`src/rtl/abs_val_pipe_pkg.sv`:
```
`default_nettype none
// ============================================================================
// Module   : abs_val_pipe_pkg
// Purpose  : Shared helpers for signed-arithmetic blocks. Values are handled
//            sign-extended to 32 bits so one set of functions serves any
//            operand width from 2 to 32.
// Contents : abs_flags_t  - sign / most-negative flags travelling with a
//                           magnitude
//            mag_mask()   - all-ones magnitude for a given width
//            most_neg()   - -2^(width-1), sign-extended to 32 bits
//            abs_mag()    - magnitude with selectable most-negative policy
// Revision : 1.0 - initial release
// ============================================================================
package abs_val_pipe_pkg;

    localparam int CALC_W = 32;

    typedef struct packed {
        logic sign;    // sign bit of the original sample
        logic sat;     // sample was the most negative value
    } abs_flags_t;

    // Largest magnitude representable in width-1 bits.
    function automatic logic [CALC_W-1:0] mag_mask(input int width);
        return (32'd1 << (width - 1)) - 32'd1;
    endfunction

    // -2^(width-1) sign-extended to 32 bits (the complement of the mask).
    function automatic logic [CALC_W-1:0] most_neg(input int width);
        return ~mag_mask(width);
    endfunction

    // Magnitude of a sign-extended value. The most negative value has no
    // positive counterpart in width-1 bits: sat=1 clamps it to all ones,
    // sat=0 lets the negation wrap to zero. Result bits above width-2 are 0.
    function automatic logic [CALC_W-1:0] abs_mag(input logic [CALC_W-1:0] value,
                                                  input int                width,
                                                  input logic              sat);
        logic [CALC_W-1:0] mask;
        logic [CALC_W-1:0] neg;
        mask = mag_mask(width);
        neg  = ~value + 32'd1;
        if (value == most_neg(width)) begin
            return sat ? mask : 32'd0;
        end else if (value[CALC_W-1]) begin
            return neg & mask;
        end else begin
            return value & mask;
        end
    endfunction

endpackage
`default_nettype wire

```
`src/rtl/abs_pipe_stage.sv`:
```
`default_nettype none
// ============================================================================
// Module   : abs_pipe_stage
// Purpose  : Generic valid/ready register slice. Accepts a new word whenever
//            its output register is empty or being drained this cycle; holds
//            its contents otherwise. in_ready has no path from in_valid.
// Ports    : clock, reset_n          - clock, async active-low reset
//            in_valid/in_ready/in_data    - upstream handshake and payload
//            out_valid/out_ready/out_data - downstream handshake and payload
// Revision : 1.0 - initial release
// ============================================================================
module abs_pipe_stage #(
    parameter int DATA_W = 8
) (
    input  logic              clock,
    input  logic              reset_n,
    input  logic              in_valid,
    output logic              in_ready,
    input  logic [DATA_W-1:0] in_data,
    output logic              out_valid,
    input  logic              out_ready,
    output logic [DATA_W-1:0] out_data
);

    // Advance when empty or when the current word leaves this cycle.
    assign in_ready = !out_valid || out_ready;

    always_ff @(posedge clock or negedge reset_n) begin
        if (!reset_n) begin
            out_valid <= 1'b0;
            out_data  <= '0;
        end else if (in_ready) begin
            out_valid <= in_valid;
            // Bubbles leave the data register untouched.
            if (in_valid) begin
                out_data <= in_data;
            end
        end
    end

endmodule
`default_nettype wire

```
`src/rtl/abs_val_pipe.sv`:
```
`default_nettype none
// ============================================================================
// Module   : abs_val_pipe
// Purpose  : Two-stage pipelined signed-to-magnitude converter with a
//            valid/ready stream interface, selectable most-negative policy
//            and a running peak-magnitude tracker.
//            Stage 1 registers the raw sample; stage 2 registers magnitude,
//            sign and saturation flag. Throughput is one sample per cycle.
// Ports    : clock, reset_n              - clock, async active-low reset
//            in_valid/in_ready/in_data   - signed WIDTH-bit input stream
//            out_valid/out_ready         - output handshake
//            out_mag/out_sign/out_sat    - WIDTH-1 bit magnitude and flags
//            peak_clear                  - synchronous peak tracker clear
//            peak_mag/peak_valid         - largest transferred magnitude
// Revision : 1.0 - initial release
// ============================================================================
module abs_val_pipe
    import abs_val_pipe_pkg::*;
#(
    parameter int WIDTH = 11,   // 2..32, including sign bit
    parameter bit SAT   = 1'b1  // 1: clamp most-negative to all ones, 0: wrap to 0
) (
    input  logic             clock,
    input  logic             reset_n,
    input  logic             in_valid,
    output logic             in_ready,
    input  logic [WIDTH-1:0] in_data,
    output logic             out_valid,
    input  logic             out_ready,
    output logic [WIDTH-2:0] out_mag,
    output logic             out_sign,
    output logic             out_sat,
    input  logic             peak_clear,
    output logic [WIDTH-2:0] peak_mag,
    output logic             peak_valid
);

    localparam int MAG_W = WIDTH - 1;
    localparam int S2_W  = MAG_W + $bits(abs_flags_t);

    // ------------------------------------------------------------------
    // Stage 1: raw sample register
    // ------------------------------------------------------------------
    logic             s1_valid;
    logic             s1_ready;
    logic [WIDTH-1:0] s1_data;

    abs_pipe_stage #(
        .DATA_W (WIDTH)
    ) u_stage1 (
        .clock     (clock),
        .reset_n   (reset_n),
        .in_valid  (in_valid),
        .in_ready  (in_ready),
        .in_data   (in_data),
        .out_valid (s1_valid),
        .out_ready (s1_ready),
        .out_data  (s1_data)
    );

    // ------------------------------------------------------------------
    // Magnitude computation between the stages
    // ------------------------------------------------------------------
    logic [CALC_W-1:0] s1_ext;
    abs_flags_t        s1_flags;
    logic [MAG_W-1:0]  s1_mag;
    logic [S2_W-1:0]   s2_in;
    logic [S2_W-1:0]   s2_out;

    // Sign-extend to the package's working width.
    assign s1_ext         = CALC_W'(signed'(s1_data));
    assign s1_flags.sign  = s1_data[WIDTH-1];
    assign s1_flags.sat   = (s1_ext == most_neg(WIDTH));
    // abs_mag never sets bits above MAG_W-1, so the cast only drops zeros.
    assign s1_mag         = MAG_W'(abs_mag(s1_ext, WIDTH, SAT));
    assign s2_in          = {s1_flags, s1_mag};

    // ------------------------------------------------------------------
    // Stage 2: result register, drives the output port directly
    // ------------------------------------------------------------------
    abs_pipe_stage #(
        .DATA_W (S2_W)
    ) u_stage2 (
        .clock     (clock),
        .reset_n   (reset_n),
        .in_valid  (s1_valid),
        .in_ready  (s1_ready),
        .in_data   (s2_in),
        .out_valid (out_valid),
        .out_ready (out_ready),
        .out_data  (s2_out)
    );

    assign {out_sign, out_sat, out_mag} = s2_out;

    // ------------------------------------------------------------------
    // Peak tracker
    // ------------------------------------------------------------------
    logic out_xfer;

    assign out_xfer = out_valid && out_ready;

    always_ff @(posedge clock or negedge reset_n) begin
        if (!reset_n) begin
            peak_mag   <= '0;
            peak_valid <= 1'b0;
        end else if (out_xfer) begin
            // A clear coinciding with a transfer restarts tracking from the
            // transferred value instead of discarding it.
            if (peak_clear || !peak_valid || (out_mag > peak_mag)) begin
                peak_mag <= out_mag;
            end
            peak_valid <= 1'b1;
        end else if (peak_clear) begin
            peak_mag   <= '0;
            peak_valid <= 1'b0;
        end
    end

endmodule
`default_nettype wire

```
`config.mk`:
```
export PLATFORM = ihp-sg13g2
export DESIGN_NAME = abs_val_pipe
export DESIGN_NICKNAME = d
export VERILOG_FILES = /design/src/rtl/abs_val_pipe_pkg.sv /design/src/rtl/abs_pipe_stage.sv /design/src/rtl/abs_val_pipe.sv
export SDC_FILE = /design/constraint.sdc
export NUM_CORES = 1
export LEC_CHECK = 0
export BUFFER_PORTS_ARGS = -buffer_cell sg13g2_buf_2
export CORE_ASPECT_RATIO = 1.5
export CORE_MARGIN = 24
export CORE_UTILIZATION = 50
export CTS_CLUSTER_DIAMETER = 80
export DETAILED_ROUTE_END_ITERATION = 16
export PLACE_DENSITY_LB_ADDON = 0.1
export SETUP_SLACK_MARGIN = 0.5
export SLEW_MARGIN = 25
export SYNTH_ARGS = -nofsm -noshare
export SYNTH_HDL_FRONTEND = slang
export SYNTH_SLANG_ARGS = --single-unit
export TNS_END_PERCENT = 50
```
`constraint.sdc`:
```
create_clock -name clock -period 2.6 [get_ports clock]
set_input_delay 0.26 -clock clock [delete_from_list [all_inputs] [get_ports clock]]
set_output_delay 0.26 -clock clock [all_outputs]
set_load 0.005 [all_outputs]
```
`ihp-sg13g2_excerpts/config.mk`:
```
# Some lines of ihp-sg13g2/config.mk
# The design's config.mk overrides what is set with ?=.
export DONT_USE_CELLS += \
sg13g2_lgcp_1 \
sg13g2_sighold \
sg13g2_slgcp_1 \
sg13g2_dfrbp_2
export CORE_MARGIN ?= 17.5
export PLACE_DENSITY ?= 0.65
export MIN_ROUTING_LAYER    ?= Metal2
export MAX_ROUTING_LAYER    ?= Metal5
```
`ihp-sg13g2_excerpts/tech.lef`:
```
# Some lines of ihp-sg13g2/lef/sg13g2_tech.lef
LAYER Metal1
  TYPE ROUTING ;
  DIRECTION HORIZONTAL ;
  PITCH 0.42 ;
  WIDTH 0.16 ;
END Metal1
LAYER Metal2
  TYPE ROUTING ;
  DIRECTION VERTICAL ;
  PITCH 0.48 ;
  WIDTH 0.20 ;
END Metal2
LAYER Metal3
  TYPE ROUTING ;
  DIRECTION HORIZONTAL ;
  PITCH 0.42 ;
  WIDTH 0.20 ;
END Metal3
LAYER Metal4
  TYPE ROUTING ;
  DIRECTION VERTICAL ;
  PITCH 0.48 ;
  WIDTH 0.20 ;
END Metal4
LAYER Metal5
  TYPE ROUTING ;
  DIRECTION HORIZONTAL ;
  PITCH 0.42 ;
  WIDTH 0.20 ;
END Metal5
# Some lines of ihp-sg13g2/lef/sg13g2_stdcell.lef
SITE CoreSite
  CLASS CORE ;
  SIZE 0.48 BY 3.78 ;
END CoreSite
```
`ihp-sg13g2_excerpts/setRC.tcl`:
```
# Some lines of ihp-sg13g2/setRC.tcl
# kohm/um and pF/um, for estimates until the routed wires are extracted.
set_layer_rc -layer Metal2 -resistance 2.53519E-03 -capacitance 1.69121E-04
set_layer_rc -layer Metal3 -resistance 1.54329E-03 -capacitance 1.82832E-04
set_layer_rc -layer Metal4 -resistance 6.31424E-04 -capacitance 1.66454E-04
set_layer_rc -layer Metal5 -resistance 6.84051E-04 -capacitance 8.57431E-05
set_wire_rc -signal -resistance 2.07259E-03 -capacitance 1.73072E-04
set_wire_rc -clock -resistance 2.48603E-03 -capacitance 1.44812E-04
```
`ihp-sg13g2_excerpts/cells.lib`:
```
/* Parts of the Liberty data used for synthesis and timing (excerpt, values as in the source). It
   holds, for a selection of cell families, the type with the most total area after synthesis of the
   first run. It also covers part of the worst setup path after layout of the first run. Delay
   tables are given for some arcs of that path, cut to the rows and columns near its slews and
   loads. Of an arc's conditions, only those that set its delay on the path are kept. Other cells,
   attributes and tables are omitted. */
/* ihp-sg13g2/lib/sg13g2_stdcell_typ_1p20V_25C.lib */
library (sg13g2_stdcell_typ_1p20V_25C) {
  delay_model : table_lookup;
  capacitive_load_unit (1,pf);
  leakage_power_unit : "1pW";
  time_unit : "1ns";
  voltage_unit : "1V";
  input_threshold_pct_fall : 50;
  input_threshold_pct_rise : 50;
  nom_temperature : 25;
  nom_voltage : 1.2;
  output_threshold_pct_fall : 50;
  output_threshold_pct_rise : 50;
  slew_lower_threshold_pct_fall : 20;
  slew_lower_threshold_pct_rise : 20;
  slew_upper_threshold_pct_fall : 80;
  slew_upper_threshold_pct_rise : 80;
  operating_conditions (sg13g2_stdcell_typ_1p20V_25C) {
    process : 1;
    temperature : 25;
    voltage : 1.2;
  }
  lu_table_template (TIMING_DELAY_7x7ds1) {
    variable_1 : input_net_transition;
    variable_2 : total_output_net_capacitance;
  }
  cell (sg13g2_a221oi_1) {
    area : 14.5152;
    cell_leakage_power : 157.856;
    pin (Y) {
      direction : "output";
      function : "!((A1*A2)+(B1*B2)+C1)";
      timing () {
        related_pin : "B1";
        timing_sense : negative_unate;
        timing_type : combinational;
        when : "(A1 * !A2 * B2 * !C1)";
        cell_rise (TIMING_DELAY_7x7ds1) {
          index_1 ("0.0186, 0.0966, 0.174");
          index_2 ("0.001, 0.0234, 0.039");
          values ( \
            "0.0954356, 0.296232, 0.433787", \
            "0.122105, 0.32595, 0.464102", \
            "0.141586, 0.351917, 0.490416" \
          );
        }
      }
    }
    pin (A1) {
      direction : "input";
      capacitance : 0.00296655;
    }
    pin (A2) {
      direction : "input";
      capacitance : 0.00300247;
    }
    pin (B1) {
      direction : "input";
      capacitance : 0.00292453;
    }
    pin (B2) {
      direction : "input";
      capacitance : 0.00302059;
    }
    pin (C1) {
      direction : "input";
      capacitance : 0.0028559;
    }
  }
  cell (sg13g2_buf_1) {
    area : 7.2576;
    pin (X) {
      direction : "output";
      function : "A";
      timing () {
        related_pin : "A";
        timing_sense : positive_unate;
        timing_type : combinational;
        cell_rise (TIMING_DELAY_7x7ds1) {
          index_1 ("0.0186, 0.0966");
          index_2 ("0.039, 0.0648, 0.108");
          values ( \
            "0.158891, 0.230819, 0.350969", \
            "0.192875, 0.26469, 0.385024" \
          );
        }
      }
    }
    pin (A) {
      direction : "input";
      capacitance : 0.00226339;
    }
  }
  cell (sg13g2_dfrbpq_1) {
    area : 48.9888;
    cell_leakage_power : 510.516;
    pin (Q) {
      direction : "output";
      function : "IQ";
      timing () {
        related_pin : "CLK";
        timing_sense : non_unate;
        timing_type : rising_edge;
        cell_fall (TIMING_DELAY_7x7ds1) {
          index_1 ("0.0186, 0.0966, 0.174");
          index_2 ("0.001, 0.0234, 0.039");
          values ( \
            "0.154285, 0.209118, 0.243731", \
            "0.191894, 0.246853, 0.281603", \
            "0.217177, 0.272107, 0.306819" \
          );
        }
      }
    }
    pin (CLK) {
      direction : "input";
      capacitance : 0.00276968;
    }
    pin (D) {
      direction : "input";
      capacitance : 0.00141962;
    }
    pin (RESET_B) {
      direction : "input";
      capacitance : 0.00508666;
    }
    ff (IQ,IQN) {
      clear : "RESET_B'";
      clocked_on : "CLK";
      next_state : "D";
    }
  }
  cell (sg13g2_mux2_1) {
    area : 18.144;
    cell_leakage_power : 246.339;
    pin (X) {
      direction : "output";
      function : "(!S*A0)+(S*A1)";
    }
    pin (A0) {
      direction : "input";
      capacitance : 0.00278055;
    }
    pin (A1) {
      direction : "input";
      capacitance : 0.00288461;
    }
    pin (S) {
      direction : "input";
      capacitance : 0.00505031;
    }
  }
  cell (sg13g2_or2_1) {
    area : 9.072;
    pin (X) {
      direction : "output";
      function : "(A+B)";
      timing () {
        related_pin : "A";
        timing_sense : positive_unate;
        timing_type : combinational;
        cell_fall (TIMING_DELAY_7x7ds1) {
          index_1 ("0.0186, 0.0966");
          index_2 ("0.001, 0.0234, 0.039");
          values ( \
            "0.0927283, 0.157376, 0.193404", \
            "0.122088, 0.187558, 0.223618" \
          );
        }
      }
    }
    pin (A) {
      direction : "input";
      capacitance : 0.00246875;
    }
    pin (B) {
      direction : "input";
      capacitance : 0.00229712;
    }
  }
  cell (sg13g2_xor2_1) {
    area : 14.5152;
    cell_leakage_power : 184.817;
    pin (X) {
      direction : "output";
      function : "(A^B)";
    }
    pin (A) {
      direction : "input";
      capacitance : 0.00574527;
    }
    pin (B) {
      direction : "input";
      capacitance : 0.00513561;
    }
  }
}
```
== Use of the excerpt's cells after synthesis of the first run ==
Instances and area
  dfrbpq_1: count 36, total area 1763.6 µm²
  mux2_1: count 11, total area 199.6 µm²
  a221oi_1: count 12, total area 174.2 µm²
  xor2_1: count 11, total area 159.7 µm²
  buf_1: count 4, total area 29.0 µm²
  or2_1: count 2, total area 18.1 µm²
  other types (24): count 113, total area 1057.4 µm²
  total: count 189, total area 3401.6 µm²

== Slew, load and delay along the final worst setup path of the first run ==
Extracted parasitics: loads include the wires, and delays are computed at the effective capacitance, not at the whole load.
Launch
  path type: register to register
  launch clock arrival: 0.2174 ns
Arcs
  dfrbpq_1: arc CLK -> Q, edges rise -> fall, wire delay to the input 0.0000 ns, slew at the input 0.0382 ns, load 0.0263 pF, cell delay 0.2249 ns, arrival at the output 0.4423 ns
  or2_1: arc A -> X, edges fall -> fall, wire delay to the input 0.0003 ns, slew at the input 0.0864 ns, load 0.0046 pF, cell delay 0.1288 ns, arrival at the output 0.5714 ns
  a221oi_1: arc B1 -> Y, edges fall -> rise, wire delay to the input 0.0000 ns, slew at the input 0.0327 ns, load 0.0218 pF, cell delay 0.2870 ns, arrival at the output 0.8584 ns
  a22oi_1: arc B2 -> Y, edges rise -> fall, wire delay to the input 0.0004 ns, slew at the input 0.3266 ns, load 0.0090 pF, cell delay 0.1539 ns, arrival at the output 1.0126 ns
  o21ai_1: arc A1 -> Y, edges fall -> rise, wire delay to the input 0.0001 ns, slew at the input 0.1299 ns, load 0.0188 pF, cell delay 0.2337 ns, arrival at the output 1.2464 ns
  a21o_2: arc A1 -> X, edges rise -> rise, wire delay to the input 0.0002 ns, slew at the input 0.2163 ns, load 0.0135 pF, cell delay 0.1841 ns, arrival at the output 1.4307 ns
  buf_1: arc A -> X, edges rise -> rise, wire delay to the input 0.0001 ns, slew at the input 0.0491 ns, load 0.0406 pF, cell delay 0.1758 ns, arrival at the output 1.6066 ns
  a21o_1: arc A2 -> X, edges rise -> rise, wire delay to the input 0.0005 ns, slew at the input 0.1705 ns, load 0.0033 pF, cell delay 0.1485 ns, arrival at the output 1.7557 ns
At the end point
  arrival: 1.7557 ns
  data required time: 2.7054 ns
  slack: 0.9497 ns

==> out/metrics.yaml, run 1 <==
finish.instance_area_um2: 3960
globalRouteTotalUtil: 0.0558
cts_setup_buffers: 0
timing.critical_path.required_ns: 2.71
floorplan.initialDensity: 0.515
upper_clock_frequency_limit_ghz: 0.606
holdBufCountCts: 0
max_fanout_violation_count: 0
post_route_cells_drive_above_1_share: 0.215
chipWidth_um: 115
worstMarginPinSlew_ns: 0.327
detailed_place_hpwl_mm: 5.23
final-max-slew-violation-count: 0
port-buffer-count: 40
gp_congestion: 0.496
drt_drc_violations_left: 0
worst-r2r-cell-count: 7
via_count_of_the_first_global_routing_pass: 1578
wl_final_mm: 6.50
num_vias: 1536
dominant_register_cell_in_the_synthesized_netlist: "dfrbpq_1"
synth.yosys.seq_area_share: 0.518
synthesis.area_per_instance_um2: 18.0
final_core_utilization: 0.599
clock_tree_buf_depth: 2
synth.yosys.warnings: 1
antenna_found_initial: 0
tritoncts: "done"
grt_start_max_net_pins: 9
min_period_over_period: 0.635
die_height_um: 149
timing.clock.skew_ns: 0.00316
routed-wl-metal3_mm: 2.49
num_antenna_cells: 0
synth-seq-cells: 36
timing.max_slew.rel_slack: 0.870
wl_metal2_mm: 3.78
clk-insertion-delay-late_ns: 0.22
firstDrtPassIters: 5
post_placement_worst_setup_slack_ns: 0.976
synthTopCellsByCount: "dfrbpq_1 (36), inv_1 (25), a21o_1 (13)"
timing.final.setup_violations: 0
clkTransAtPathRegs_ns: 0.04
endpoint_kind: "register"
amount_of_wire_on_metal4_after_detailed_routing_um: 228
layout_net_count: 265
ys_top_cells_by_area: "dfrbpq_1 (52%), mux2_1 (5.9%), a221oi_1 (5.1%)"
worstPathArrival_ns: 1.76
reg2reg_slack_ns: 0.95
synth_most_common_cell: "dfrbpq_1"
gr-total-overflow: 0
inserted_clock_buffers: 9
dpl-instance-area_um2: 3810
startpoint: "u_stage2.out_data[4]"
power.total_mw: 1.77
wire_length_of_the_first_global_routing_pass_mm: 10.4
timing_worst_setup_path_type: "reg -> reg"
report.final.hold_viol_count: 0
cp_max_fo: 8
cts_resized: 0
taps: 0
fin_ws_ns: 0.950
ctsHtreeMaxLevel: 3
drtAntennaViolNets: 0
crit_end: "peak_mag[2]"
final.min_clock_period_ns: 1.65
leakage_nw: 184
setup-tns-final_ns: 0
post_synthesis_cell_count: 189
ir_worst_vdd_v: 0.00414
cts_root_buf: "buf_4"
post_synth_instance_area_um2: 3400
run_status: "completed"
synthesis.nets: 205
topRoutingLayerUsed: "Metal5"
timing.rr.start: "u_stage2.out_data[4]"
synth_area_leader_cell: "dfrbpq_1"
placeableCoreArea_um2: 6600
syn2layout_area_growth_pct: 16.4
drt-vias-per-instance: 6.12
die_area_um2: 17200
grt_setup_unrepaired: "false"
drtIter0Drc: 132
powerDensity_nw_per_um2: 448
timing.critical_path.from_type: "register"
drt-wirelength-per-cell_um: 25.9
ioPinCount: 41
yosysUniqueCellTypes: 30
clock_sinks: 36
floorplan.rows: 26
synthDominantCellAreaShare: 0.518
drv.max_cap_violation_count: 0
min_delay_path_class: "in -> reg"
rr_endpoint: "peak_mag[2]"
## cells by family (layout without fill, tap and decap cells)
logic type | after synthesis | count (layout) | share of synthesized area
compound gates | 50 | 50 | 0.174
simple gates | 48 | 48 | 0.134
flops | 36 | 36 | 0.518
buf+inv | 31 | 93 | 0.0597
xor+xnor | 13 | 13 | 0.0555
mux | 11 | 11 | 0.0587
## layer usage
layer	GRT usage	up-vias
Metal5	0	-
Metal4	0.00416	2
Metal3	0.0755	45
Metal1	-	817
Metal2	0.155	672
## placed cells by master, fill, tap and decap left out, types with 10 or more instances in the layout
master,count
buf_1,15
o21ai_1,10
nand2_1,10
inv_1,29
a22oi_1,11
a21o_1,13
dfrbpq_1,36
mux2_1,11
a221oi_1,12
buf_2,40
xor2_1,11
## sequential cells by signal (all words and copies together), names as in the netlist
| name | cells |
|---|---|
| u_stage2.out_data | 12 |
| u_stage1.out_data | 11 |
| peak_mag | 10 |
| peak_valid | 1 |
| u_stage1.out_valid | 1 |
| u_stage2.out_valid | 1 |
## layout make-up
type | instances | area (um^2)
fillers | 358 | 2650
inverters | 25 | 136
repair buffers | 55 | 472
multi-input cells | 122 | 1440
clock inverters | 4 | 21.8
flip-flops and latches | 36 | 1760
clock buffers | 9 | 131
## worst max-delay path, cell delays in order (launching register included)
cell and delay [ns]:
dfrbpq_1 0.22, or2_1 0.13, a221oi_1 0.29, a22oi_1 0.15, o21ai_1 0.23, a21o_2 0.18, buf_1 0.18, a21o_1 0.15
## where the power goes
| group | internal [mW] | switching, mW | total (mW) |
|---|---|---|---|
| clock network | 0.131 | 0.127 | 0.258 |
| logic | 0.240 | 0.235 | 0.475 |
| registers | 0.935 | 0.106 | 1.04 |
## per-stage QoR
stage               std cells  hold slack [ns]
floorplan                 189            0.270
global placement          238            0.276
detailed placement        238            0.284
CTS                       251            0.185
global route              251            0.178
finish                    251            0.202
## how the worst min path moves through the flow
stage / start / endpoint / depth (start not counted)
2_1_floorplan: u_stage2.out_data[11] / u_stage2.out_data[11] / 2
3_3_place_gp: u_stage1.out_valid / u_stage2.out_valid / 1
3_5_place_dp: u_stage2.out_data[11] / u_stage2.out_data[11] / 2
4_1_cts: in_valid / u_stage1.out_valid / 2
5_1_grt: reset_n / u_stage1.out_data[4] / 1
6_report: in_valid / u_stage1.out_valid / 2
No activity file was read; power rests on OpenSTA's default activity.
==> inputs of run 2 (changes only) <==
Settings changed: ABC_AREA set to 1.
Clock period 2.6 ns to 1.64 ns, I/O delays scaled along.
==> out/metrics.yaml, run 2 <==
report.final.hold_viol_count: 0  # unchanged
setup-tns-final_ns: 0  # unchanged
clk-insertion-delay-late_ns: 0.23  # was 0.22 ns
synth-compound-area-share: 0.107  # was 0.174
rr_endpoint: "u_stage2.out_data[6]"  # was peak_mag[2]
timing.critical_path.from_type: "register"  # unchanged
sequential_cell_area_um2: 1800  # was 1760 um^2
cell_internal_pwr_mw: 2.11  # was 1.31 mW
largest-register: "u_stage2.out_data"  # unchanged
timing.rr.start: "u_stage1.out_data[2]"  # was u_stage2.out_data[4]
grt_start_max_net_pins: 9  # unchanged
fin_cells: 312  # was 251
sw_frac_of_total: 0.265  # was 0.264
timing.clock.skew_ns: 0.00317  # was 0.00316 ns
ys_top_cells_by_area: "dfrbpq_1 (54%), nand2_1 (11%), a21oi_1 (4.4%)"  # was dfrbpq_1 (52%), mux2_1 (5.9%), a221oi_1 (5.1%)
ir_worst_vdd_v: 0.00419  # was 0.00414 V
drtIter0Drc: 126  # was 132
min-delay-start: "in_data[0]"  # was in_valid
antenna_found_initial: 0  # unchanged
via_count_of_the_first_global_routing_pass: 1609  # was 1,578
min_period_over_period: 0.743  # was 0.635
number_of_cells_on_the_worst_hold_path: 3  # was 2
grt_util_metal4: 0.00307  # was 0.00416
synth-seq-cells: 36  # unchanged
num_antenna_cells: 0  # unchanged
layout.cells.most_common: "buf_1"  # was buf_2
largestRegisters: "u_stage2.out_data: 12 flops, u_stage1.out_data: 11 flops, peak_mag: 10 flops"  # unchanged
die_height_um: 147  # was 149 um
firstDrtPassIters: 4  # was 5
taps: 0  # unchanged
pwr-share-clk: 0.143  # was 0.146
synth.yosys.warnings: 1  # unchanged
min_delay_worst_endpoint: "u_stage1.out_data[0]"  # was u_stage1.out_valid
mostFrequentLayoutCells: "buf_1 (45), buf_2 (43), nand2_1 (38)"  # was buf_2 (40), dfrbpq_1 (36), inv_1 (29)
busiest_layer: "Metal2"  # unchanged
upper_clock_frequency_limit_ghz: 0.820  # was 0.606 GHz
gp_congestion: 0.473  # was 0.496
gr-total-overflow: 0  # unchanged
post_synth_instance_area_um2: 3270  # was 3400 um^2
drt-wirelength-per-cell_um: 21.4  # was 25.9 um
die_area_um2: 16800  # was 17,200 um^2
synthDominantCellAreaShare: 0.539  # was 0.518
grt_setup_unrepaired: "true"  # was false
worst-r2r-cell-count: 11  # was 7
detailed_place_hpwl_mm: 4.68  # was 5.23 mm
cts_root_buf: "buf_4"  # unchanged
chipWidth_um: 114  # was 115 um
area_occupied_by_multi_input_gates_um2: 1360  # was 1440 um^2
synthesis.area_per_instance_um2: 15.4  # was 18.0 um^2
run_status: "completed"  # unchanged
dominant_register_cell_in_the_synthesized_netlist: "dfrbpq_1"  # unchanged
drt-vias-per-instance: 5.29  # was 6.12
yosysUniqueCellTypes: 25  # was 30
power.total_mw: 2.87  # was 1.77 mW
cp_max_fo: 2  # was 8
drv.max_cap_violation_count: 0  # unchanged
floorplan.initialDensity: 0.526  # was 0.515
n_fill_cell: 323  # was 358
synth_comb_area_leader: "simple AND/OR/NAND/NOR gates"  # was compound AO/OA/AOI/OAI gates
synth_area_leader_cell: "dfrbpq_1"  # unchanged
netSwitchingPower_uw: 761  # was 468 uW
synthTopCellsByCount: "nand2_1 (50), dfrbpq_1 (36), inv_1 (24)"  # was dfrbpq_1 (36), inv_1 (25), a21o_1 (13)
synthSimpleGateAreaFrac: 0.236  # was 0.134
wl_final_mm: 6.67  # was 6.50 mm
layout_net_count: 326  # was 265
ctsHtreeMaxLevel: 3  # unchanged
endpoint_kind: "register"  # unchanged
floorplan.rows: 25  # was 26
reg2reg_slack_ns: 0.42  # was 0.95 ns
syn2layout_area_growth_pct: 31.1  # was 16.4%
timing.critical_path.required_ns: 1.75  # was 2.71 ns
final-max-slew-violation-count: 0  # unchanged
port-buffer-count: 40  # unchanged
worstPathArrival_ns: 1.32  # was 1.76 ns
synth_most_common_cell: "nand2_1"  # was dfrbpq_1
wire_length_of_the_first_global_routing_pass_mm: 10.4  # about the same
numPlacedInstances: 262  # was 238
post_route_cells_drive_above_1_share: 0.327  # was 0.215
globalRouteTotalUtil: 0.0585  # was 0.0558
placeableCoreArea_um2: 6210  # was 6600 um^2
tritoncts: "done"  # unchanged
worstMarginPinSlew_ns: 0.218  # was 0.327 ns
synth.yosys.seq_area_share: 0.539  # was 0.518
largest_register_ff_count: 12  # unchanged
post_synthesis_cell_count: 212  # was 189
clkTransAtPathRegs_ns: 0.04  # about the same
leakage_nw: 145  # was 184 nW
final.min_clock_period_ns: 1.22  # was 1.65 ns
num_vias: 1652  # was 1,536
max_fanout_violation_count: 0  # unchanged
drtAntennaViolNets: 0  # unchanged
synthesis.nets: 228  # was 205
hold_ws_ns: 0.110  # was 0.202 ns
inserted_clock_buffers: 9  # unchanged
metal2_use_gr: 0.166  # was 0.155
yosys.area_share.xor_xnor: 0.0444  # was 0.0555
timing_worst_setup_path_type: "reg -> reg"  # unchanged
min_delay_path_class: "in -> reg"  # unchanged
grt_util_metal3: 0.0749  # was 0.0755
timing.final.setup_violations: 0  # unchanged
powerDensity_nw_per_um2: 670  # was 448 nW/um^2
clock_tree_buf_depth: 2  # unchanged
yosys-mux-area-fraction: 0.00555  # was 0.0587
timing.max_slew.rel_slack: 0.913  # was 0.870
seq_power_share: 0.572  # was 0.587
drt_drc_violations_left: 0  # unchanged
clock_sinks: 36  # unchanged
power.combinational.fraction: 0.285  # was 0.268
ioPinCount: 41  # unchanged
==> run 2: cell count changes after synthesis, moves of 4 or more <==
cell,before,now
a21oi_1,3,16
a221oi_1,12,0
xnor2_1,2,7
mux2_1,11,1
nand2_1,10,50
nor2_1,7,19
a21o_1,13,0
nand2b_1,9,5
nand3_1,2,14
xor2_1,11,3
==> run 2: metrics by stage <==
stage          worst slack (ns)  instance area [um^2]  utilization
2_1_floorplan             0.587                  3270            -
5_1_grt                   0.364                  4290        0.690
6_report                  0.421                  4290        0.690
3_3_place_gp              0.312                  3700        0.595
4_1_cts                   0.460                  4200        0.675
3_5_place_dp              0.265                  3700        0.595
==> run 2: logic make-up after synthesis <==
group / Yosys count
muxes: 1
AOI/OAI and AO/OA: 36
xor gates and xnor gates: 10
DFF: 36
and+or+nand+nor: 96
buffers and inverters: 33
==> run 2: how the worst max path moves through the flow <==
stage          slack [ns]            startpoint                    to  cells after the start
2_1_floorplan        0.59  u_stage1.out_data[1]  u_stage2.out_data[0]                      7
3_3_place_gp         0.31  u_stage2.out_data[4]           peak_mag[6]                     11
3_5_place_dp         0.26           peak_mag[5]           peak_mag[5]                     11
4_1_cts              0.46  u_stage1.out_data[2]  u_stage2.out_data[6]                      9
5_1_grt              0.36  u_stage1.out_data[0]  u_stage2.out_data[8]                     11
6_report             0.42  u_stage1.out_data[2]  u_stage2.out_data[6]                     11
==> run 2: routing by layer <==
layer	vias to the layer above	wire (um)
Metal2	666	3800
Metal5	-	0
Metal3	73	2460
Metal4	0	418
Metal1	913	-
==> run 2: area by class of cell <==
type	instances	share of cell area
sequential	36	0.419
clock buffer	9	0.0305
inverter	28	0.0419
clock inverter	4	0.00508
multi-input combinational	143	0.317
timing repair buffer	92	0.187
==> run 2: critical path: stages, from the launching register on <==
cell and delay [ns]:
dfrbpq_2 0.19, inv_4 0.02, nand4_1 0.10, buf_2 0.11, buf_1 0.06, buf_1 0.07
buf_1 0.07, buf_2 0.08, nand2b_1 0.10, o21ai_1 0.12, xor2_1 0.12, a22oi_1 0.05
==> run 2: power by group through the flow <==
stage	clock (mW)	combinational, mW	sequential [mW]
3_3_place_gp	0	0.622	1.63
6_report	0.410	0.819	1.65
5_1_grt	0.465	0.917	1.67
4_1_cts	0.424	0.788	1.63
3_5_place_dp	0	0.634	1.64
2_1_floorplan	0	0.365	1.61
==> run 2: repair_timing <==
action                     in CTS  in global routing
setup endpoints to repair      19                 21
gates resized for setup        36                 11
pin swaps                      17                 17
setup buffers                  31                  6
hold buffers                    0                  0
==> inputs of run 3 (changes only) <==
Settings changed: CORE_UTILIZATION 50 to 49.
Clock period 1.64 ns to 1.1 ns, I/O delays scaled along.
==> out/metrics.yaml, run 3 (synthesis gave the netlist of run 2 again) <==
run_status: "finished, violations left"  # was completed
failed_checks: "setup timing"
clock_tree_buf_depth: 2  # unchanged
num_antenna_cells: 0  # unchanged
gp_congestion: 0.501  # was 0.473
min_period_over_period: 1.05  # was 0.743
layout.cells.most_common: "buf_1"  # unchanged
fin_ws_ns: -0.0538  # was 0.421 ns
inserted_clock_buffers: 9  # unchanged
wl_final_mm: 7.31  # was 6.67 mm
ir_worst_vdd_v: 0.0115  # was 0.00419 V
syn2layout_area_growth_pct: 52.7  # was 31.1%
via_count_of_the_first_global_routing_pass: 1764  # was 1,609
max_fanout_violation_count: 0  # unchanged
drv.max_cap_violation_count: 0  # unchanged
powerDensity_nw_per_um2: 961  # was 670 nW/um^2
drt_drc_violations_left: 0  # unchanged
placeableCoreArea_um2: 6260  # was 6210 um^2
firstDrtPassIters: 5  # was 4
fin_cells: 355  # was 312
n_fill_cell: 273  # was 323
gr-total-overflow: 0  # unchanged
num_vias: 1825  # was 1,652
drtAntennaViolNets: 0  # unchanged
drtIter0Drc: 160  # was 126
mostFrequentLayoutCells: "buf_1 (65), buf_2 (51), nand2_2 (30)"  # was buf_1 (45), buf_2 (43), nand2_1 (38)
worstMarginPinSlew_ns: 0.224  # was 0.218 ns
numPlacedInstances: 314  # was 262
largest-register: "u_stage2.out_data"  # unchanged
timing.final.setup_violations: 22  # was 0
drt-wirelength-per-cell_um: 20.6  # was 21.4 um
port-buffer-count: 40  # unchanged
seq_power_share: 0.510  # was 0.572
drt-vias-per-instance: 5.14  # was 5.29
endpoint_kind: "register"  # unchanged
min_delay_path_class: "in -> reg"  # unchanged
chipWidth_um: 115  # was 114 um
taps: 0  # unchanged
globalRouteTotalUtil: 0.0606  # was 0.0585
floorplan.initialDensity: 0.523  # was 0.526
sequential_cell_area_um2: 1800  # about the same
detailed_place_hpwl_mm: 5.16  # was 4.68 mm
setup-tns-final_ns: -0.698  # was 0 ns
final.min_clock_period_ns: 1.15  # was 1.22 ns
holdBufCountCts: 0  # unchanged
power.combinational.fraction: 0.352  # was 0.285
largestRegisters: "u_stage2.out_data: 12 flops, u_stage1.out_data: 11 flops, peak_mag: 10 flops"  # unchanged
ioPinCount: 41  # unchanged
layout_net_count: 366  # was 326
sw_frac_of_total: 0.266  # was 0.265
timing.critical_path.from_type: "register"  # unchanged
ctsHtreeMaxLevel: 3  # unchanged
largest_register_ff_count: 12  # unchanged
floorplan.rows: 25  # unchanged
report.final.hold_viol_count: 0  # unchanged
antenna_found_initial: 0  # unchanged
post_route_cells_drive_above_1_share: 0.451  # was 0.327
timing.critical_path.required_ns: 1.20  # was 1.75 ns
clkTransAtPathRegs_ns: 0.04  # about the same
grt_start_max_net_pins: 9  # unchanged
timing_worst_setup_path_type: "reg -> reg"  # unchanged
final-max-slew-violation-count: 0  # unchanged
timing.clock.skew_ns: 0.00690  # was 0.00317 ns
netSwitchingPower_mw: 1.28  # was 761 uW
cts_root_buf: "buf_4"  # unchanged
pwr-share-clk: 0.138  # was 0.143
cp_max_fo: 8  # was 2
grt_setup_unrepaired: "true"  # unchanged
wire_length_of_the_first_global_routing_pass_mm: 11.0  # was 10.4 mm
cell_internal_pwr_mw: 3.52  # was 2.11 mW
clk-insertion-delay-late_ns: 0.23  # about the same
die_height_um: 148  # was 147 um
leakage_nw: 122  # was 145 nW
timing.max_slew.rel_slack: 0.911  # was 0.913
tritoncts: "done"  # unchanged
upper_clock_frequency_limit_ghz: 0.867  # was 0.820 GHz
die_area_um2: 17000  # was 16,800 um^2
worstPathArrival_ns: 1.25  # was 1.32 ns
area_occupied_by_multi_input_gates_um2: 1490  # was 1360 um^2
clock_sinks: 36  # unchanged
run 3: per-stage QoR:
stage	util	instance area, um^2	setup slack (ns)	power, mW	hold slack (ns)
after global routing	0.798	5000	-0.147	5.09	0.0334
final	0.798	5000	-0.0538	4.80	0.0529
after CTS	0.756	4730	-0.0413	4.61	0.0413
after floorplan	-	3290	0.0694	2.96	0.207
after detailed placement	0.660	4130	-0.0385	3.65	0.282
after global placement	0.660	4130	-0.0279	3.63	0.279
run 3: worst paths after layout:
check                                      startpoint                     to  slack [ns]  depth (start not counted)
max in group asynchronous                     reset_n   u_stage1.out_data[3]        0.70                          2
worst min-delay path                       in_data[9]   u_stage1.out_data[9]        0.05                          3
worst min register to register  u_stage2.out_data[10]  u_stage2.out_data[10]        0.30                          2
min in group asynchronous                     reset_n  u_stage2.out_data[11]        0.11                          1
worst max register to register   u_stage1.out_data[1]   u_stage2.out_data[5]       -0.05                          8
worst max-delay path             u_stage1.out_data[1]   u_stage2.out_data[5]       -0.05                          8
run 3: power by group through the flow:
stage	logic, mW	clock network (mW)	registers, mW
6_report	1.69	0.661	2.45
5_1_grt	1.87	0.738	2.48
4_1_cts	1.50	0.673	2.44
3_5_place_dp	1.24	0	2.41
3_3_place_gp	1.22	0	2.40
2_1_floorplan	0.554	0	2.41
run 3: routing by layer:
metal,global-route usage,vias up,wire (um)
Metal5,0,-,0
Metal2,0.168,787,4360
Metal4,0,0,220
Metal3,0.0834,43,2730
Metal1,-,995,-
run 3: what timing repair did:
item,in CTS,in global routing
setup buffers,20,5
setup endpoints to repair,60,59
pin swaps,6,13
gates resized for setup,64,42
run 3: critical path: stages, from the launching register on:
cell      delay, ns
dfrbpq_2       0.21
inv_8          0.03
nand4_1        0.16
nor4_2         0.17
nand2_2        0.08
nor3_2         0.11
a21oi_2        0.10
buf_8          0.10
a22oi_1        0.07
run 3: final cells by class:
| class | count | area share |
|---|---|---|
| Clock inverter | 4 | 0.00436 |
| Clock buffer | 12 | 0.0305 |
| Inverter | 28 | 0.0367 |
| Timing Repair Buffer | 132 | 0.271 |
| Sequential cell | 36 | 0.360 |
| Multi-Input combinational cell | 143 | 0.298 |
